--- config.mk ---
export PLATFORM = ihp-sg13g2
export DESIGN_NAME = rifl_tx_framer_flat
export DESIGN_NICKNAME = d
export VERILOG_FILES = /design/src/rtl/rifl_tx_framer_if.sv /design/src/rtl/rifl_tx_framer.sv /design/src/flat_wrapper.sv
export SDC_FILE = /design/constraint.sdc
export NUM_CORES = 1
export LEC_CHECK = 0
export BUFFER_PORTS_ARGS = -buffer_cell sg13g2_buf_2
export CAP_MARGIN = 20
export CORE_MARGIN = 25
export CORE_UTILIZATION = 48
export DETAILED_ROUTE_END_ITERATION = 12
export GPL_TIMING_DRIVEN = 0
export PLACE_DENSITY_LB_ADDON = 0.1
export SYNTH_ARGS = -nofsm -noshare
export SYNTH_HDL_FRONTEND = slang
export SYNTH_SLANG_ARGS = --single-unit
--- constraint.sdc ---
create_clock -name clk -period 1.36 [get_ports clk]
set_input_delay 0.068 -clock clk [delete_from_list [all_inputs] [get_ports clk]]
set_output_delay 0.068 -clock clk [all_outputs]
set_load 0.05 [all_outputs]
--- src/rtl/rifl_tx_framer_if.sv ---
// rtl/rifl_tx_framer_if.sv - payload handshake bundle between user logic and the RIFL TX framer
interface rifl_tx_framer_if;
    logic [125:0] s_axis_tdata;
    logic         s_axis_tvalid;
    logic         s_axis_tready;

    modport master (output s_axis_tdata, output s_axis_tvalid, input  s_axis_tready);
    modport slave  (input  s_axis_tdata, input  s_axis_tvalid, output s_axis_tready);
endinterface

--- src/rtl/rifl_tx_framer.sv ---
// rtl/rifl_tx_framer.sv - RIFL TX framer: sync header, idle fill, keep-alive insertion, optional scrambler (RIFL_TX_SCRAMBLE_EN)
module rifl_tx_framer #(
    parameter int          KEEPALIVE_PERIOD = 1024,
    parameter logic [7:0]  IDLE_CODE        = 8'h1E,
    parameter logic [7:0]  KA_CODE          = 8'h78
) (
    input  logic                  clk,
    input  logic                  rst_n,
    input  logic                  tx_good,
    rifl_tx_framer_if.slave       s_axis,
    output logic [127:0]          tx_data,
    output logic [15:0]           ka_count
);
    localparam logic [1:0]  HDR_DATA = 2'b01;
    localparam logic [1:0]  HDR_CTRL = 2'b10;
    localparam logic [15:0] KA_LAST  = 16'(KEEPALIVE_PERIOD - 1);

    typedef enum logic {LINK_WAIT, RUN} state_t;

    state_t        state;
    state_t        state_nxt;
    logic [15:0]   ka_cnt;
    logic [15:0]   ka_cnt_nxt;
    logic          ka_inc;
    logic          ready;
    logic [1:0]    hdr_nxt;
    logic [125:0]  payload_nxt;
    logic [125:0]  word_payload;

    assign s_axis.s_axis_tready = ready;

    // Next state, word selection and handshake; tready ignores tvalid, and a
    // dropping tx_good takes priority over a pending keep-alive.
    always_comb begin
        state_nxt   = state;
        ka_cnt_nxt  = 16'd0;
        ka_inc      = 1'b0;
        ready       = 1'b0;
        hdr_nxt     = HDR_CTRL;
        payload_nxt = {IDLE_CODE, 118'd0};
        case (state)
            LINK_WAIT: begin
                if (tx_good) state_nxt = RUN;
            end
            RUN: begin
                if (!tx_good) begin
                    state_nxt = LINK_WAIT;
                end else if (ka_cnt == KA_LAST) begin
                    payload_nxt = {KA_CODE, 102'd0, ka_count};
                    ka_inc      = 1'b1;
                end else begin
                    ready      = 1'b1;
                    ka_cnt_nxt = ka_cnt + 16'd1;
                    if (s_axis.s_axis_tvalid) begin
                        hdr_nxt     = HDR_DATA;
                        payload_nxt = s_axis.s_axis_tdata;
                    end
                end
            end
            default: state_nxt = LINK_WAIT;
        endcase
    end

`ifdef RIFL_TX_SCRAMBLE_EN
    // hist[k+58] holds scrambled bit s(k); the low 58 entries are the prior word's history.
    function automatic logic [183:0] scramble(input logic [57:0] st, input logic [125:0] din);
        logic [183:0] hist;
        hist = '0;
        for (int m = 0; m < 58; m++) hist[57-m] = st[m];
        for (int i = 0; i < 126; i++) hist[i+58] = din[i] ^ hist[i+19] ^ hist[i];
        return hist;
    endfunction

    logic [57:0]  scr_state;
    logic [57:0]  scr_nxt;
    logic [183:0] scr_hist;

    // Scramble the selected payload and collect the newest 58 scrambled bits.
    always_comb begin
        scr_hist     = scramble(scr_state, payload_nxt);
        word_payload = scr_hist[183:58];
        scr_nxt      = '0;
        for (int m = 0; m < 58; m++) scr_nxt[m] = scr_hist[183-m];
    end

    // Scrambler advances on every transmitted word.
    always_ff @(posedge clk or negedge rst_n) begin
        if (!rst_n) scr_state <= '1;
        else        scr_state <= scr_nxt;
    end
`else
    assign word_payload = payload_nxt;
`endif

    // State, keep-alive counters and the registered output word.
    always_ff @(posedge clk or negedge rst_n) begin
        if (!rst_n) begin
            state    <= LINK_WAIT;
            ka_cnt   <= 16'd0;
            ka_count <= 16'd0;
            tx_data  <= 128'd0;
        end else begin
            state   <= state_nxt;
            ka_cnt  <= ka_cnt_nxt;
            tx_data <= {hdr_nxt, word_payload};
            if (ka_inc) ka_count <= ka_count + 16'd1;
        end
    end
endmodule

--- src/flat_wrapper.sv ---
// flat-port wrapper written by rule: the top's interface ports become plain ports
module rifl_tx_framer_flat 
#(
    parameter int          KEEPALIVE_PERIOD = 1024,
    parameter logic [7:0]  IDLE_CODE        = 8'h1E,
    parameter logic [7:0]  KA_CODE          = 8'h78
)
  (clk, rst_n, tx_good, tx_data, ka_count, s_axis_s_axis_tdata, s_axis_s_axis_tvalid, s_axis_s_axis_tready);
  rifl_tx_framer_if s_axis_i ();
  input  logic clk;
  input  logic rst_n;
  input  logic tx_good;
  output logic [127:0] tx_data;
  output logic [15:0] ka_count;
  input wire logic [$bits(s_axis_i.s_axis_tdata)-1:0] s_axis_s_axis_tdata;
  input wire logic [$bits(s_axis_i.s_axis_tvalid)-1:0] s_axis_s_axis_tvalid;
  output wire logic [$bits(s_axis_i.s_axis_tready)-1:0] s_axis_s_axis_tready;
  assign s_axis_i.s_axis_tdata = s_axis_s_axis_tdata;
  assign s_axis_i.s_axis_tvalid = s_axis_s_axis_tvalid;
  assign s_axis_s_axis_tready = s_axis_i.s_axis_tready;
  rifl_tx_framer #(.KEEPALIVE_PERIOD(KEEPALIVE_PERIOD), .IDLE_CODE(IDLE_CODE), .KA_CODE(KA_CODE)) u_core (.clk(clk), .rst_n(rst_n), .tx_good(tx_good), .s_axis(s_axis_i), .tx_data(tx_data), .ka_count(ka_count));
endmodule
--- ihp-sg13g2_excerpts/config.mk ---
# From ihp-sg13g2/config.mk (excerpt)
# A value set with ?= is a default, which the design's own settings replace.
export DONT_USE_CELLS += \
sg13g2_lgcp_1 \
sg13g2_sighold \
sg13g2_slgcp_1 \
sg13g2_dfrbp_2
export CORE_MARGIN ?= 17.5
export PLACE_DENSITY ?= 0.65
export MIN_ROUTING_LAYER    ?= Metal2
export MAX_ROUTING_LAYER    ?= Metal5
--- ihp-sg13g2_excerpts/tech.lef ---
# From ihp-sg13g2/lef/sg13g2_tech.lef (excerpt)
LAYER Metal2
  TYPE ROUTING ;
  DIRECTION VERTICAL ;
  PITCH 0.48 ;
  WIDTH 0.20 ;
END Metal2
LAYER Metal3
  TYPE ROUTING ;
  DIRECTION HORIZONTAL ;
  PITCH 0.42 ;
  WIDTH 0.20 ;
END Metal3
LAYER Metal4
  TYPE ROUTING ;
  DIRECTION VERTICAL ;
  PITCH 0.48 ;
  WIDTH 0.20 ;
END Metal4
LAYER Metal5
  TYPE ROUTING ;
  DIRECTION HORIZONTAL ;
  PITCH 0.42 ;
  WIDTH 0.20 ;
END Metal5
# From ihp-sg13g2/lef/sg13g2_stdcell.lef (excerpt)
SITE CoreSite
  CLASS CORE ;
  SIZE 0.48 BY 3.78 ;
END CoreSite
--- ihp-sg13g2_excerpts/setRC.tcl ---
# From ihp-sg13g2/setRC.tcl (excerpt)
# Resistance in kohm and capacitance in pF, per um of wire. Final timing uses extracted values instead.
set_layer_rc -layer Metal2 -resistance 2.53519E-03 -capacitance 1.69121E-04
set_layer_rc -layer Metal3 -resistance 1.54329E-03 -capacitance 1.82832E-04
set_layer_rc -layer Metal4 -resistance 6.31424E-04 -capacitance 1.66454E-04
set_layer_rc -layer Metal5 -resistance 6.84051E-04 -capacitance 8.57431E-05
set_wire_rc -signal -resistance 2.07259E-03 -capacitance 1.73072E-04
set_wire_rc -clock -resistance 2.48603E-03 -capacitance 1.44812E-04
--- ihp-sg13g2_excerpts/cells.lib ---
/* Parts of the Liberty data used for synthesis and timing (excerpt, values as in the source).
   Cells: for some kinds of gate, the type with the most total area after synthesis of run 1. Some
   cells of the worst setup path after layout of run 1 are included. Some of that path's arcs have
   their delay table, with only the index points near the path's slews and loads. Of an arc's
   conditions, only those that set its delay on the path are kept. Everything else is left out. */
/* ihp-sg13g2/lib/sg13g2_stdcell_typ_1p20V_25C.lib */
library (sg13g2_stdcell_typ_1p20V_25C) {
  delay_model : table_lookup;
  capacitive_load_unit (1,pf);
  leakage_power_unit : "1pW";
  time_unit : "1ns";
  voltage_unit : "1V";
  input_threshold_pct_fall : 50;
  input_threshold_pct_rise : 50;
  nom_temperature : 25;
  nom_voltage : 1.2;
  output_threshold_pct_fall : 50;
  output_threshold_pct_rise : 50;
  slew_lower_threshold_pct_fall : 20;
  slew_lower_threshold_pct_rise : 20;
  slew_upper_threshold_pct_fall : 80;
  slew_upper_threshold_pct_rise : 80;
  operating_conditions (sg13g2_stdcell_typ_1p20V_25C) {
    process : 1;
    temperature : 25;
    voltage : 1.2;
  }
  lu_table_template (TIMING_DELAY_7x7ds1) {
    variable_1 : input_net_transition;
    variable_2 : total_output_net_capacitance;
  }
  cell (sg13g2_and2_1) {
    area : 9.072;
    cell_leakage_power : 137.61;
    pin (X) {
      direction : "output";
      function : "(A*B)";
    }
    pin (A) {
      direction : "input";
      capacitance : 0.00254256;
    }
    pin (B) {
      direction : "input";
      capacitance : 0.00253612;
    }
  }
  cell (sg13g2_buf_2) {
    area : 9.072;
    pin (X) {
      direction : "output";
      function : "A";
      timing () {
        related_pin : "A";
        timing_sense : positive_unate;
        timing_type : combinational;
        cell_fall (TIMING_DELAY_7x7ds1) {
          index_1 ("0.0966, 0.174, 0.3294");
          index_2 ("0.001, 0.0468");
          values ( \
            "0.0973287, 0.160149", \
            "0.121182, 0.185907", \
            "0.154834, 0.224317" \
          );
        }
      }
    }
    pin (A) {
      direction : "input";
      capacitance : 0.00261926;
    }
  }
  cell (sg13g2_buf_8) {
    area : 23.5872;
    cell_leakage_power : 692.69;
    pin (X) {
      direction : "output";
      function : "A";
      timing () {
        related_pin : "A";
        timing_sense : positive_unate;
        timing_type : combinational;
        cell_fall (TIMING_DELAY_7x7ds1) {
          index_1 ("0.0186, 0.0966");
          index_2 ("0.001, 0.1872");
          values ( \
            "0.0630408, 0.128584", \
            "0.100198, 0.166951" \
          );
        }
      }
    }
    pin (A) {
      direction : "input";
      capacitance : 0.00856578;
    }
  }
  cell (sg13g2_dfrbpq_1) {
    area : 48.9888;
    cell_leakage_power : 510.516;
    pin (Q) {
      direction : "output";
      function : "IQ";
    }
    pin (CLK) {
      direction : "input";
      capacitance : 0.00276968;
    }
    pin (D) {
      direction : "input";
      capacitance : 0.00141962;
    }
    pin (RESET_B) {
      direction : "input";
      capacitance : 0.00508666;
    }
    ff (IQ,IQN) {
      clear : "RESET_B'";
      clocked_on : "CLK";
      next_state : "D";
    }
  }
  cell (sg13g2_dfrbpq_2) {
    area : 50.8032;
    pin (Q) {
      direction : "output";
      function : "IQ";
      timing () {
        related_pin : "CLK";
        timing_sense : non_unate;
        timing_type : rising_edge;
        cell_rise (TIMING_DELAY_7x7ds1) {
          index_1 ("0.0186, 0.0966, 0.174");
          index_2 ("0.001, 0.0468, 0.078");
          values ( \
            "0.167479, 0.239245, 0.282804", \
            "0.205028, 0.276785, 0.320311", \
            "0.230715, 0.302456, 0.345941" \
          );
        }
      }
    }
    pin (CLK) {
      direction : "input";
      capacitance : 0.00277906;
    }
    pin (D) {
      direction : "input";
      capacitance : 0.00142328;
    }
    pin (RESET_B) {
      direction : "input";
      capacitance : 0.00513072;
    }
    ff (IQ,IQN) {
      clear : "RESET_B'";
      clocked_on : "CLK";
      next_state : "D";
    }
  }
  cell (sg13g2_nand4_1) {
    area : 10.8864;
    pin (Y) {
      direction : "output";
      function : "!(A*B*C*D)";
      timing () {
        related_pin : "C";
        timing_sense : negative_unate;
        timing_type : combinational;
        cell_fall (TIMING_DELAY_7x7ds1) {
          index_1 ("0.0186, 0.0966, 0.174");
          index_2 ("0.001, 0.0234");
          values ( \
            "0.0791897, 0.257114", \
            "0.10484, 0.287102", \
            "0.122763, 0.31317" \
          );
        }
      }
    }
    pin (A) {
      direction : "input";
      capacitance : 0.00287103;
    }
    pin (B) {
      direction : "input";
      capacitance : 0.00301034;
    }
    pin (C) {
      direction : "input";
      capacitance : 0.00302907;
    }
    pin (D) {
      direction : "input";
      capacitance : 0.00299934;
    }
  }
  cell (sg13g2_nor4_2) {
    area : 21.7728;
    pin (Y) {
      direction : "output";
      function : "!(A+B+C+D)";
      timing () {
        related_pin : "B";
        timing_sense : negative_unate;
        timing_type : combinational;
        cell_rise (TIMING_DELAY_7x7ds1) {
          index_1 ("0.0186, 0.0966, 0.174");
          index_2 ("0.001, 0.0468, 0.078");
          values ( \
            "0.106402, 0.381209, 0.565723", \
            "0.131772, 0.407908, 0.592791", \
            "0.148284, 0.429142, 0.614416" \
          );
        }
      }
    }
    pin (A) {
      direction : "input";
      capacitance : 0.00575888;
    }
    pin (B) {
      direction : "input";
      capacitance : 0.00571716;
    }
    pin (C) {
      direction : "input";
      capacitance : 0.00567206;
    }
    pin (D) {
      direction : "input";
      capacitance : 0.00553397;
    }
  }
  cell (sg13g2_or3_1) {
    area : 12.7008;
    pin (X) {
      direction : "output";
      function : "(A+B+C)";
      timing () {
        related_pin : "B";
        timing_sense : positive_unate;
        timing_type : combinational;
        cell_fall (TIMING_DELAY_7x7ds1) {
          index_1 ("0.0186, 0.0966");
          index_2 ("0.001, 0.0234");
          values ( \
            "0.128107, 0.203094", \
            "0.156272, 0.231527" \
          );
        }
      }
    }
    pin (A) {
      direction : "input";
      capacitance : 0.00259423;
    }
    pin (B) {
      direction : "input";
      capacitance : 0.00252763;
    }
    pin (C) {
      direction : "input";
      capacitance : 0.00240308;
    }
  }
  cell (sg13g2_xnor2_1) {
    area : 14.5152;
    cell_leakage_power : 194.767;
    pin (Y) {
      direction : "output";
      function : "!(A^B)";
      timing () {
        related_pin : "B";
        timing_sense : positive_unate;
        timing_type : combinational;
        when : "A";
        cell_rise (TIMING_DELAY_7x7ds1) {
          index_1 ("0.174, 0.3294, 0.6408");
          index_2 ("0.001, 0.0234");
          values ( \
            "0.121679, 0.190904", \
            "0.151833, 0.223555", \
            "0.193827, 0.272249" \
          );
        }
      }
    }
    pin (A) {
      direction : "input";
      capacitance : 0.00562179;
    }
    pin (B) {
      direction : "input";
      capacitance : 0.00508831;
    }
  }
}
======== Word level (Yosys, flattened, before mapping) ========
Index checks and enable logic that the tools add are counted.
operators by class
  add/sub/neg operators ................... 2
  mux-type cells .......................... 18
  bitwise gates (word level) .............. 0
  magnitude comparators ................... 0
  multiply operators ...................... 0
  reduce and logical (&&, ||, !) cells .... 0
  eq/ne operators ......................... 1
  div/mod/pow operators ................... 0
  shift operators ......................... 0
operators by type and width
  cell                   number
  $mux 126               4
  $mux 16                3
  $add 16x1->16 const B  2
  $eq 16x10->1 const B   1
  $mux 2                 4
  $mux 1                 7
storage, ports and cells
  memory bits (read-only) ................. 0
  input port bits ......................... 130
  bits in writable memories ............... 0
  latch bits .............................. 0
  word-level logic and storage cells ...... 25
  memories ................................ 0
  flip-flop bits (word level) ............. 161
  output and inout bits ................... 145

======== Depth between registers and ports, before layout ========
Gate-level depths: netlist of run 1.
  depth in word-level cells ............... 4
  mapped depth ............................ 7

======== Worst setup path after synthesis of run 1 ========
Ideal clock, no wire load.
  path kind ............................... register to register
  start point ............................. reg u_core.ka_count[4]
  end point ............................... reg u_core.ka_count[14]
  setup time .............................. 130 ps
  buffers on the path ..................... 0
  path slack .............................. 143 ps
  arrival ................................. 1,087 ps
  cell stages (with the launch flop) ...... 5
  period minus slack after synthesis ...... 1,217 ps
  cell sequence ........................... dfrbpq_1 > and4_1 > nand4_1 > nor4_1 > xor2_1
between the ends
  word-level cells in the longest chain between the ends .. 1
RTL lines
  item                    RTL line               source
  from (decl)             rifl_tx_framer.sv:12   output logic [15:0] ka_count
  from (signal assigned)  rifl_tx_framer.sv:106  if (ka_inc) ka_count <= ka_count + 16'd1;
  $add 16x1->16           rifl_tx_framer.sv:106
Every way passes these cells.
A chain may end at the register's enable or synchronous reset.

======== Worst setup path after layout of run 1 ========
  start point ............................. reg u_core.ka_cnt[0]
  end point ............................... reg u_core.ka_count[4]
between the ends
  word-level cells in the longest chain between the ends .. 4
RTL lines
  item                    RTL line               source
  from (decl)             rifl_tx_framer.sv:22   logic [15:0] ka_cnt;
  from (signal assigned)  rifl_tx_framer.sv:104  ka_cnt <= ka_cnt_nxt;
  $eq 16x10->1            rifl_tx_framer.sv:48   end else if (ka_cnt == KA_LAST) begin
  $mux 1                  rifl_tx_framer.sv:48
  $mux 1                  rifl_tx_framer.sv:46   if (!tx_good) begin
  $mux 1                  rifl_tx_framer.sv:41   case (state)
Every way passes these cells.

======== The excerpt's cells in the synthesized netlist of run 1 ========
instances and area
  cell type         number  area of all instances (um^2)
  dfrbpq_1          161     7,887.2
  and2_1            105     952.6
  xnor2_1           20      290.3
  buf_8             11      259.5
  nor4_2            8       174.2
  nand4_1           7       76.2
  or3_1             4       50.8
  buf_2             5       45.4
  other types (21)  132     1,244.7
  total             453     10,980.7

======== Slew, load and delay along the final worst setup path of run 1 ========
Loads are pin plus wire capacitance. Wire resistance can move a delay away from a plain table lookup.
start of the path
  path kind ............................... register to register
  launch clock arrival .................... 0.3662 ns
arcs
  cell type  timing arc  edges         input wire delay (ns)  input slew (ns)  output load (pF)  cell delay (ns)
  dfrbpq_2   CLK -> Q    rise -> rise  0.0000                 0.0255           0.0278            0.2127
  nand4_1    C -> Y      rise -> fall  0.0003                 0.0677           0.0055            0.1314
  buf_2      A -> X      fall -> fall  0.0000                 0.0992           0.0195            0.1233
  buf_8      A -> X      fall -> fall  0.0003                 0.0435           0.0205            0.0818
  or3_1      B -> X      fall -> fall  0.0002                 0.0238           0.0136            0.1719
  buf_8      A -> X      fall -> fall  0.0002                 0.0657           0.0356            0.0977
  buf_16     A -> X      fall -> fall  0.0004                 0.0294           0.0272            0.0729
  buf_8      A -> X      fall -> fall  0.0001                 0.0213           0.0213            0.0714
  nor4_2     B -> Y      fall -> rise  0.0004                 0.0233           0.0097            0.1600
  xnor2_1    B -> Y      rise -> rise  0.0001                 0.1742           0.0042            0.1316
end of the path
  arrival ................................. 1.6228 ns
  data required time ...................... 1.5899 ns
  path slack .............................. -0.0329 ns

==> flow_summary.ini, run 1 <==
[run_status]
outcome = complete, but fails checks
violations = fanout limit, setup timing

[flow_run]
drv_cap = 0

[grt]
antenna_found_initial = 0
grt_max_degree = 17
grt_overflow = 0
grt_pass1_wl_microns = 49380
track_usage_pct = 11.43
first_global_vias = 5658

[synth]
netlist_instances = 453
ys_warn_count = 1
syn_area_per_cell_sq_um = 24.24
synthMuxAreaShare_pct = 0
synth_compound_area_share_pct = 3.206
synth_comb_area_leader = simple AND/OR/NAND/NOR gates
syn-num-nets = 583
synth_simple_gate_area_share_pct = 17.04
synth_xor_area_share_pct = 3.569
synth_top_flop_cell = dfrbpq_1
syn_area_sq_um = 10980
synth-seq-cells = 161
ys_seq_area_share_pct = 71.83
ys_types = 29

[timing]
slew_headroom_pct = 87.11
drv_fanout = 1
setup_tns_ns = -0.09429
rsz0062_at_grt = yes
final_max_slew_viol_count = 0
timing.final.ws_setup_ns = -0.03289
clock_skew_ns = 0.01006
post-route-period-util_pct = 102.4
max_freq_ghz = 0.7179
hold_viol = 0
worstMarginPinSlew_ns = 0.3233
setup_viol = 5
fin_crit_ns = 1.393

[pwr]
peakVddDrop_v = 0.01022
finalPower_mw = 12.48
power_density_nw_per_um2 = 689.5
leakagePower_nw = 472.4

[worst_setup_path]
critPathMaxFanout = 5
cp-start-kind = flip-flop
critical_path_class = reg -> reg
worstPathArrival_ns = 1.62
worst_setup_path_end_kind = flip-flop
required_ns = 1.59
reg2reg_slack_ns = -0.03

[finish]
drive_gt1_share_pct = 41.29
mostFrequentLayoutCell = buf_2
layout.nets = 1107
n_antenna_cell = 0
mostFrequentLayoutCells = buf_2 (284), dfrbpq_1 (153), dlygate4sd3_1 (128)
fin_cells = 976
synthToLayoutAreaGrowth_pct = 64.89

[placement]
io_buffers = 274
place.gp.congestion = 0.6165
dp_hpwl_microns = 23260
post-place-cells = 775
pre_cts_ws_ns = -0.5490

[die]
fp.dieArea_sq_um = 40500
chipWidth_microns = 201.3
tapCellCount = 0
core_sq_um = 22220
ios = 275
rows = 39
initial_utilization_pct = 49.42
dieHeight_microns = 201.3

[detailed_routing]
vias_per_cell = 5.738
vias = 5600
route.detailed.drc = 0
route.metal4.wl_microns = 1493
drtIter0Drc = 398
wl_metal2_microns = 20480
ant_nets = 0
highest_layer = Metal5
routed_wl_microns = 36700
drt-wirelength-per-cell_microns = 37.60
wl_metal3_microns = 14720
firstDrtPassIters = 4

[min_path]
min_path_type = in -> reg

[clock_network]
clock-root-buffer = buf_8
cts_max_level = 5
cts_buffers = 49
clockBufferDepth = 3
clock_sinks = 161
path_clk_slew_ns = 0.03
cts_tree = built
clock_latency_ns = 0.37
==> metrics by stage <==
step / cell area (sq um) / hold WS (ns) / utilization, %
2_1_floorplan: 10980 / 0.1002 / -
3_3_place_gp: 13470 / 0.1860 / 60.61
3_5_place_dp: 13810 / 0.1916 / 62.18
4_1_cts: 17650 / 0.1817 / 79.41
5_1_grt: 18110 / 0.1875 / 81.49
6_report: 18110 / 0.2050 / 81.49
==> registers in the layout, summed over array words and instances (netlist names) <==
| name | flops |
|---|---|
| u_core.ka_cnt | 16 |
| u_core.ka_count | 16 |
| u_core.state | 1 |
| u_core.tx_data | 128 |
==> final timing paths <==
check                                          from             endpoint  cells past startpoint
worst max-delay path               u_core.ka_cnt[0]   u_core.ka_count[4]                      9
worst min register to register  u_core.ka_count[15]  u_core.ka_count[15]                      1
worst max register to register     u_core.ka_cnt[0]   u_core.ka_count[4]                      9
min in group asynchronous                     rst_n   u_core.tx_data[80]                      3
max in group asynchronous                     rst_n   u_core.tx_data[84]                      5
worst min-delay path                        tx_good         u_core.state                      2
==> cell type report <==
cell class	instances	area, sq um
flip-flops and latches	161	7902
fillers	699	4113
inverters	21	119.8
plain buffers	21	415.5
clock buffers	49	1504
repair buffers	474	5432
multi-input cells	249	2727
clock inverters	1	5.443
==> logic make-up (layout without fill, tap and decap cells) <==
| family | Yosys count | count (layout) |
|---|---|---|
| AND/OR/NAND/NOR | 191 | 191 |
| buffers and inverters | 43 | 566 |
| XOR/XNOR | 27 | 27 |
| flip-flops | 161 | 161 |
| AO/OA/AOI/OAI | 31 | 31 |
==> cells in the mapped netlist, types with 5 or more instances <==
library cell  instances  area, sq um
dfrbpq_1            161         7887
and2_1              105        952.6
inv_1                20        108.9
xnor2_1              20        290.3
a21o_1               18        228.6
nor3_1               18        163.3
nor2_1               14        101.6
nand2_1              12        87.09
buf_8                11        259.5
a21oi_1               9        81.65
nor4_2                8        174.2
nand3_1               7        63.50
nand4_1               7        76.20
xor2_1                7        101.6
buf_2                 5        45.36
==> critical path, stage by stage (launching register included) <==
cell	delay (ns)
dfrbpq_2	0.21
nand4_1	0.13
buf_2	0.12
buf_8	0.08
or3_1	0.17
buf_8	0.10
buf_16	0.07
buf_8	0.07
nor4_2	0.16
xnor2_1	0.13
==> report_power, final <==
group          internal (mW)  switching (mW)
clock                   3.49            1.64
combinational          0.443           0.436
sequential              6.45          0.0247
==> metal layers <==
layer	up-vias	global-route usage, %
Metal5	-	0
Metal4	2	0.8291
Metal3	194	16.16
Metal2	2743	30.42
Metal1	2661	-
==> timing repair <==
action,CTS,global route
setup buffers,14,14
hold buffers,128,0
resized for setup,39,39
endpoints found under the setup margin,138,107
pin swaps,7,19
endpoints found under the hold margin,128,0
No activity file was read; power rests on OpenSTA's default activity.
==> run 2, diff against run 1 <==
- BUFFER_PORTS_ARGS: -buffer_cell sg13g2_buf_2 -> -buffer_cell sg13g2_buf_4
==> flow_summary.ini, run 2 (same netlist as run 1, synthesis figures left out) <==
[run_status]
outcome = complete, but fails checks
violations = fanout limit

[finish]
mostFrequentLayoutCell = buf_4
n_antenna_cell = 0
synthToLayoutAreaGrowth_pct = 76.40
mostFrequentLayoutCells = buf_4 (283), dfrbpq_1 (152), dlygate4sd3_1 (128)
top_regs = u_core.tx_data: 128 flops, u_core.ka_cnt: 16 flops, u_core.ka_count: 16 flops
drive_gt1_share_pct = 39.90
layout.nets = 1111
top_register = u_core.tx_data
largest_register_ff_count = 128

[timing]
max_freq_ghz = 0.7562
post-route-period-util_pct = 97.23
drv_fanout = 1
hold_viol = 0
worstMarginPinSlew_ns = 0.3335
timing.final.ws_setup_ns = 0.03764
setup_viol = 0
final_max_slew_viol_count = 0
fin_crit_ns = 1.322
clock_skew_ns = 0.01054
slew_headroom_pct = 86.70

[worst_setup_path]
required_ns = 1.60
crit_start = u_core.ka_cnt[0]
r2r_end = u_core.ka_count[0]
r2r_start = u_core.ka_cnt[0]
reg2reg_slack_ns = 0.04
cp-start-kind = flip-flop
critPathMaxFanout = 8
reg2reg_depth = 9
worstPathArrival_ns = 1.56
critical_path_class = reg -> reg
worst_setup_path_end_kind = flip-flop

[detailed_routing]
route.metal4.wl_microns = 1971
route.detailed.drc = 0
routed_wl_microns = 39020
drt-wirelength-per-cell_microns = 39.81
ant_nets = 0
vias = 5698
wl_metal3_microns = 15640
drtIter0Drc = 372
firstDrtPassIters = 4
wl_metal2_microns = 21390
highest_layer = Metal5
vias_per_cell = 5.814

[placement]
place.gp.congestion = 0.6140
pre_cts_ws_ns = -0.5200
dp_hpwl_microns = 23960
io_buffers = 274

[pwr]
peakVddDrop_v = 0.006025
intPower_mw = 10.50
clkPwrFrac_pct = 40.9
p_comb_share_pct = 8.0
seqPwrFrac_pct = 51.1
swShare_pct = 17.19
finalPower_mw = 12.68
power_density_nw_per_um2 = 654.5
switching_power_mw = 2.180
leakagePower_nw = 447.8

[min_path]
hp-start = tx_good
whs_endpoint = u_core.state
min_path_type = in -> reg
holdPathStages = 2

[clock_network]
path_clk_slew_ns = 0.03
clockBufferDepth = 3
cts_max_level = 5
cts_buffers = 49
clock_sinks = 161
clock_latency_ns = 0.37
clock-root-buffer = buf_8
cts_tree = built

[die]
dieHeight_microns = 201.3
initial_utilization_pct = 49.42
chipWidth_microns = 201.3
ios = 275
rows = 39
fp.dieArea_sq_um = 40500
tapCellCount = 0
core_sq_um = 22220

[flow_run]
drv_cap = 0

[grt]
first_global_vias = 5972
grt_max_degree = 17
grt_pass1_wl_microns = 54180
track_usage_pct = 12.66
antenna_found_initial = 0
grt_overflow = 0
## run 2: routing by layer
layer / GRT usage (%) / vias up
Metal2: 33.25 / 2844
Metal4: 1.327 / 7
Metal3: 17.93 / 175
Metal1: - / 2672
Metal5: 0 / -
## run 2: through the flow
step / utilization (%) / cell area, sq um / cells / TNS [ns] / hold slack [ns]
final: 87.18 / 19370 / 980 / 0 / 0.1911
after global routing: 87.18 / 19370 / 980 / -0.1063 / 0.1697
after CTS: 85.88 / 19080 / 964 / 0 / 0.1683
after detailed placement: 68.92 / 15310 / 776 / -44.97 / 0.1739
after global placement: 67.32 / 14960 / 727 / -0.05677 / 0.1729
after floorplan: - / 10980 / 453 / 0 / 0.1002
## run 2: power groups by stage
stage               logic [mW]  clock network, mW  registers (mW)
floorplan               0.0957                  0            6.68
global placement         0.657                  0            6.53
detailed placement       0.700                  0            6.52
CTS                      0.961               5.08            6.48
global route              1.05               5.43            6.48
finish                    1.01               5.19            6.48
## run 2: timing repair
item                                    4_1_cts  5_1_grt
resized for setup                            27       31
endpoints found under the setup margin      137      113
hold buffers                                128        0
setup buffers                                10       18
endpoints found under the hold margin       134        0
pin swaps                                     5       13
## run 2: worst max path at each step
stage,cells past startpoint,to
global placement,6,u_core.tx_data[15]
finish,9,u_core.ka_count[0]
CTS,10,u_core.tx_data[91]
detailed placement,9,u_core.tx_data[32]
global route,9,u_core.ka_count[0]
floorplan,4,u_core.ka_count[14]
## run 2: final cells by class
cell class | instances | area [sq um]
Sequential cell | 161 | 7904
Inverter | 21 | 119.8
Buffer | 21 | 355.6
Timing Repair Buffer | 478 | 6819
Clock buffer | 49 | 1504
Clock inverter | 1 | 5.443
Multi-Input combinational cell | 249 | 2664
Fill cell | 522 | 2849
## run 2: worst max-delay path, stage by stage, from the launching register on
cell and delay [ns]:
dfrbpq_2 0.20, nand4_1 0.13, buf_2 0.13, or3_1 0.17, buf_4 0.09, buf_8 0.08
buf_8 0.09, nor2_2 0.11, buf_2 0.11, xnor2_1 0.08
==> run 3, diff against run 2 <==
- GPL_TIMING_DRIVEN: 0 -> default
==> flow_summary.ini, run 3 (same netlist as run 1, synthesis figures left out) <==
[grt]
grt_max_degree = 17
grt_pass1_wl_microns = 51270
metal2_usage_pct = 32.22
grt_util_metal4_pct = 0.3537
antenna_found_initial = 0
first_global_vias = 5730
grt_busiest_layer = Metal2
grt_overflow = 0
track_usage_pct = 11.90
metal3_usage_pct = 16.80

[clock_network]
clockBufferDepth = 3
clock-root-buffer = buf_8
cts_max_level = 5
clock_sinks = 161
clock_latency_ns = 0.37
cts_buffers = 49
path_clk_slew_ns = 0.03
cts_tree = built

[worst_setup_path]
worst_setup_path_end_kind = flip-flop
crit_end = u_core.ka_count[5]
worstPathArrival_ns = 1.52
crit_start = u_core.ka_cnt[12]
critPathMaxFanout = 8
r2r_start = u_core.ka_cnt[12]
reg2reg_slack_ns = 0.07
required_ns = 1.59
critical_path_class = reg -> reg
reg2reg_depth = 7
r2r_end = u_core.ka_count[5]
cp-start-kind = flip-flop

[timing]
hold_viol = 0
max_freq_ghz = 0.7760
slew_headroom_pct = 87.09
setup_viol = 0
drv_fanout = 1
hold_slack_ns = 0.06027
post-route-period-util_pct = 94.75
timing.final.ws_setup_ns = 0.07135
clock_skew_ns = 0.01024
fin_crit_ns = 1.289
final_max_slew_viol_count = 0
worstMarginPinSlew_ns = 0.3236

[pwr]
leakagePower_nw = 458.3
finalPower_mw = 12.58
power_density_nw_per_um2 = 667.5
peakVddDrop_v = 0.006518

[finish]
largest_register_ff_count = 128
mostFrequentLayoutCell = buf_4
top_register = u_core.tx_data
top_regs = u_core.tx_data: 128 flops, u_core.ka_cnt: 16 flops, u_core.ka_count: 16 flops
mostFrequentLayoutCells = buf_4 (279), dfrbpq_1 (155), dlygate4sd3_1 (128)
n_antenna_cell = 0
drive_gt1_share_pct = 38.10
fillCellCount = 596
design_area_sq_um = 18850
layout.nets = 1089
synthToLayoutAreaGrowth_pct = 71.66

[run_status]
violations = fanout limit
outcome = complete, but fails checks

[detailed_routing]
vias = 5421
routed_wl_microns = 36520
route.detailed.drc = 0
drt-wirelength-per-cell_microns = 38.12
firstDrtPassIters = 4
vias_per_cell = 5.659
ant_nets = 0
drtIter0Drc = 289

[placement]
placedInstanceArea_sq_um = 15180
pre_cts_ws_ns = 0.008658
place.gp.congestion = 0.6048
dp_hpwl_microns = 23360
io_buffers = 274

[die]
chipWidth_microns = 201.3
core_sq_um = 22220
initial_utilization_pct = 49.42
rows = 39
fp.dieArea_sq_um = 40500
dieHeight_microns = 201.3
ios = 275
tapCellCount = 0

[min_path]
min_path_type = in -> async

[flow_run]
drv_cap = 0
-- run 3: cell types whose count changed in the layout (fill, tap and decap cells not counted), sizes merged --
cell / before / now
buf: 420 / 398
-- run 3: how the worst min path moves through the flow --
stage | from | end | slack (ns) | depth (start not counted)
after global placement | tx_good | u_core.state | 0.17 | 1
after floorplan | tx_good | u_core.state | 0.10 | 0
after detailed placement | tx_good | u_core.state | 0.17 | 1
after global routing | rst_n | u_core.ka_cnt[11] | 0.06 | 2
final | rst_n | u_core.ka_cnt[11] | 0.06 | 2
after CTS | rst_n | u_core.tx_data[55] | 0.06 | 2
-- run 3: through the flow --
stage | util [%] | cells | setup TNS, ns
floorplan | - | 453 | 0
global placement | 68.28 | 776 | 0
detailed placement | 68.31 | 777 | 0
CTS | 84.51 | 955 | 0
global route | 84.84 | 958 | -0.02364
finish | 84.84 | 958 | 0
-- run 3: repair_timing --
action                                  CTS  global route
setup buffers                             0             3
gates resized for setup                   0            15
endpoints found under the setup margin    0            88
hold endpoints to repair                129             0
hold buffers                            128             0
-- run 3: worst max-delay path, cell delays in order, from the launching register on --
cell	delay, ns
dfrbpq_1	0.20
nor4_2	0.18
buf_1	0.11
nand4_1	0.13
buf_4	0.13
buf_2	0.12
nor4_2	0.16
xnor2_1	0.12
-- run 3: layer usage --
layer	up-vias	routed length [microns]
Metal3	111	14730
Metal5	-	0
Metal2	2684	20880
Metal1	2626	-
Metal4	0	903
-- run 3: power by group --
group,switching [mW],internal (mW)
clock network,1.65,3.49
logic,0.435,0.528
registers,0.0282,6.45
-- run 3: area by class of cell --
type                       count  area (sq um)  share of cell area [%]
sequential                   161          7898                   41.90
timing repair buffer         477          6690                   35.49
multi-input combinational    249          2633                   13.97
clock buffer                  49          1504                   7.980
inverter                      21         119.8                  0.6353
clock inverter                 1         5.443                 0.02888
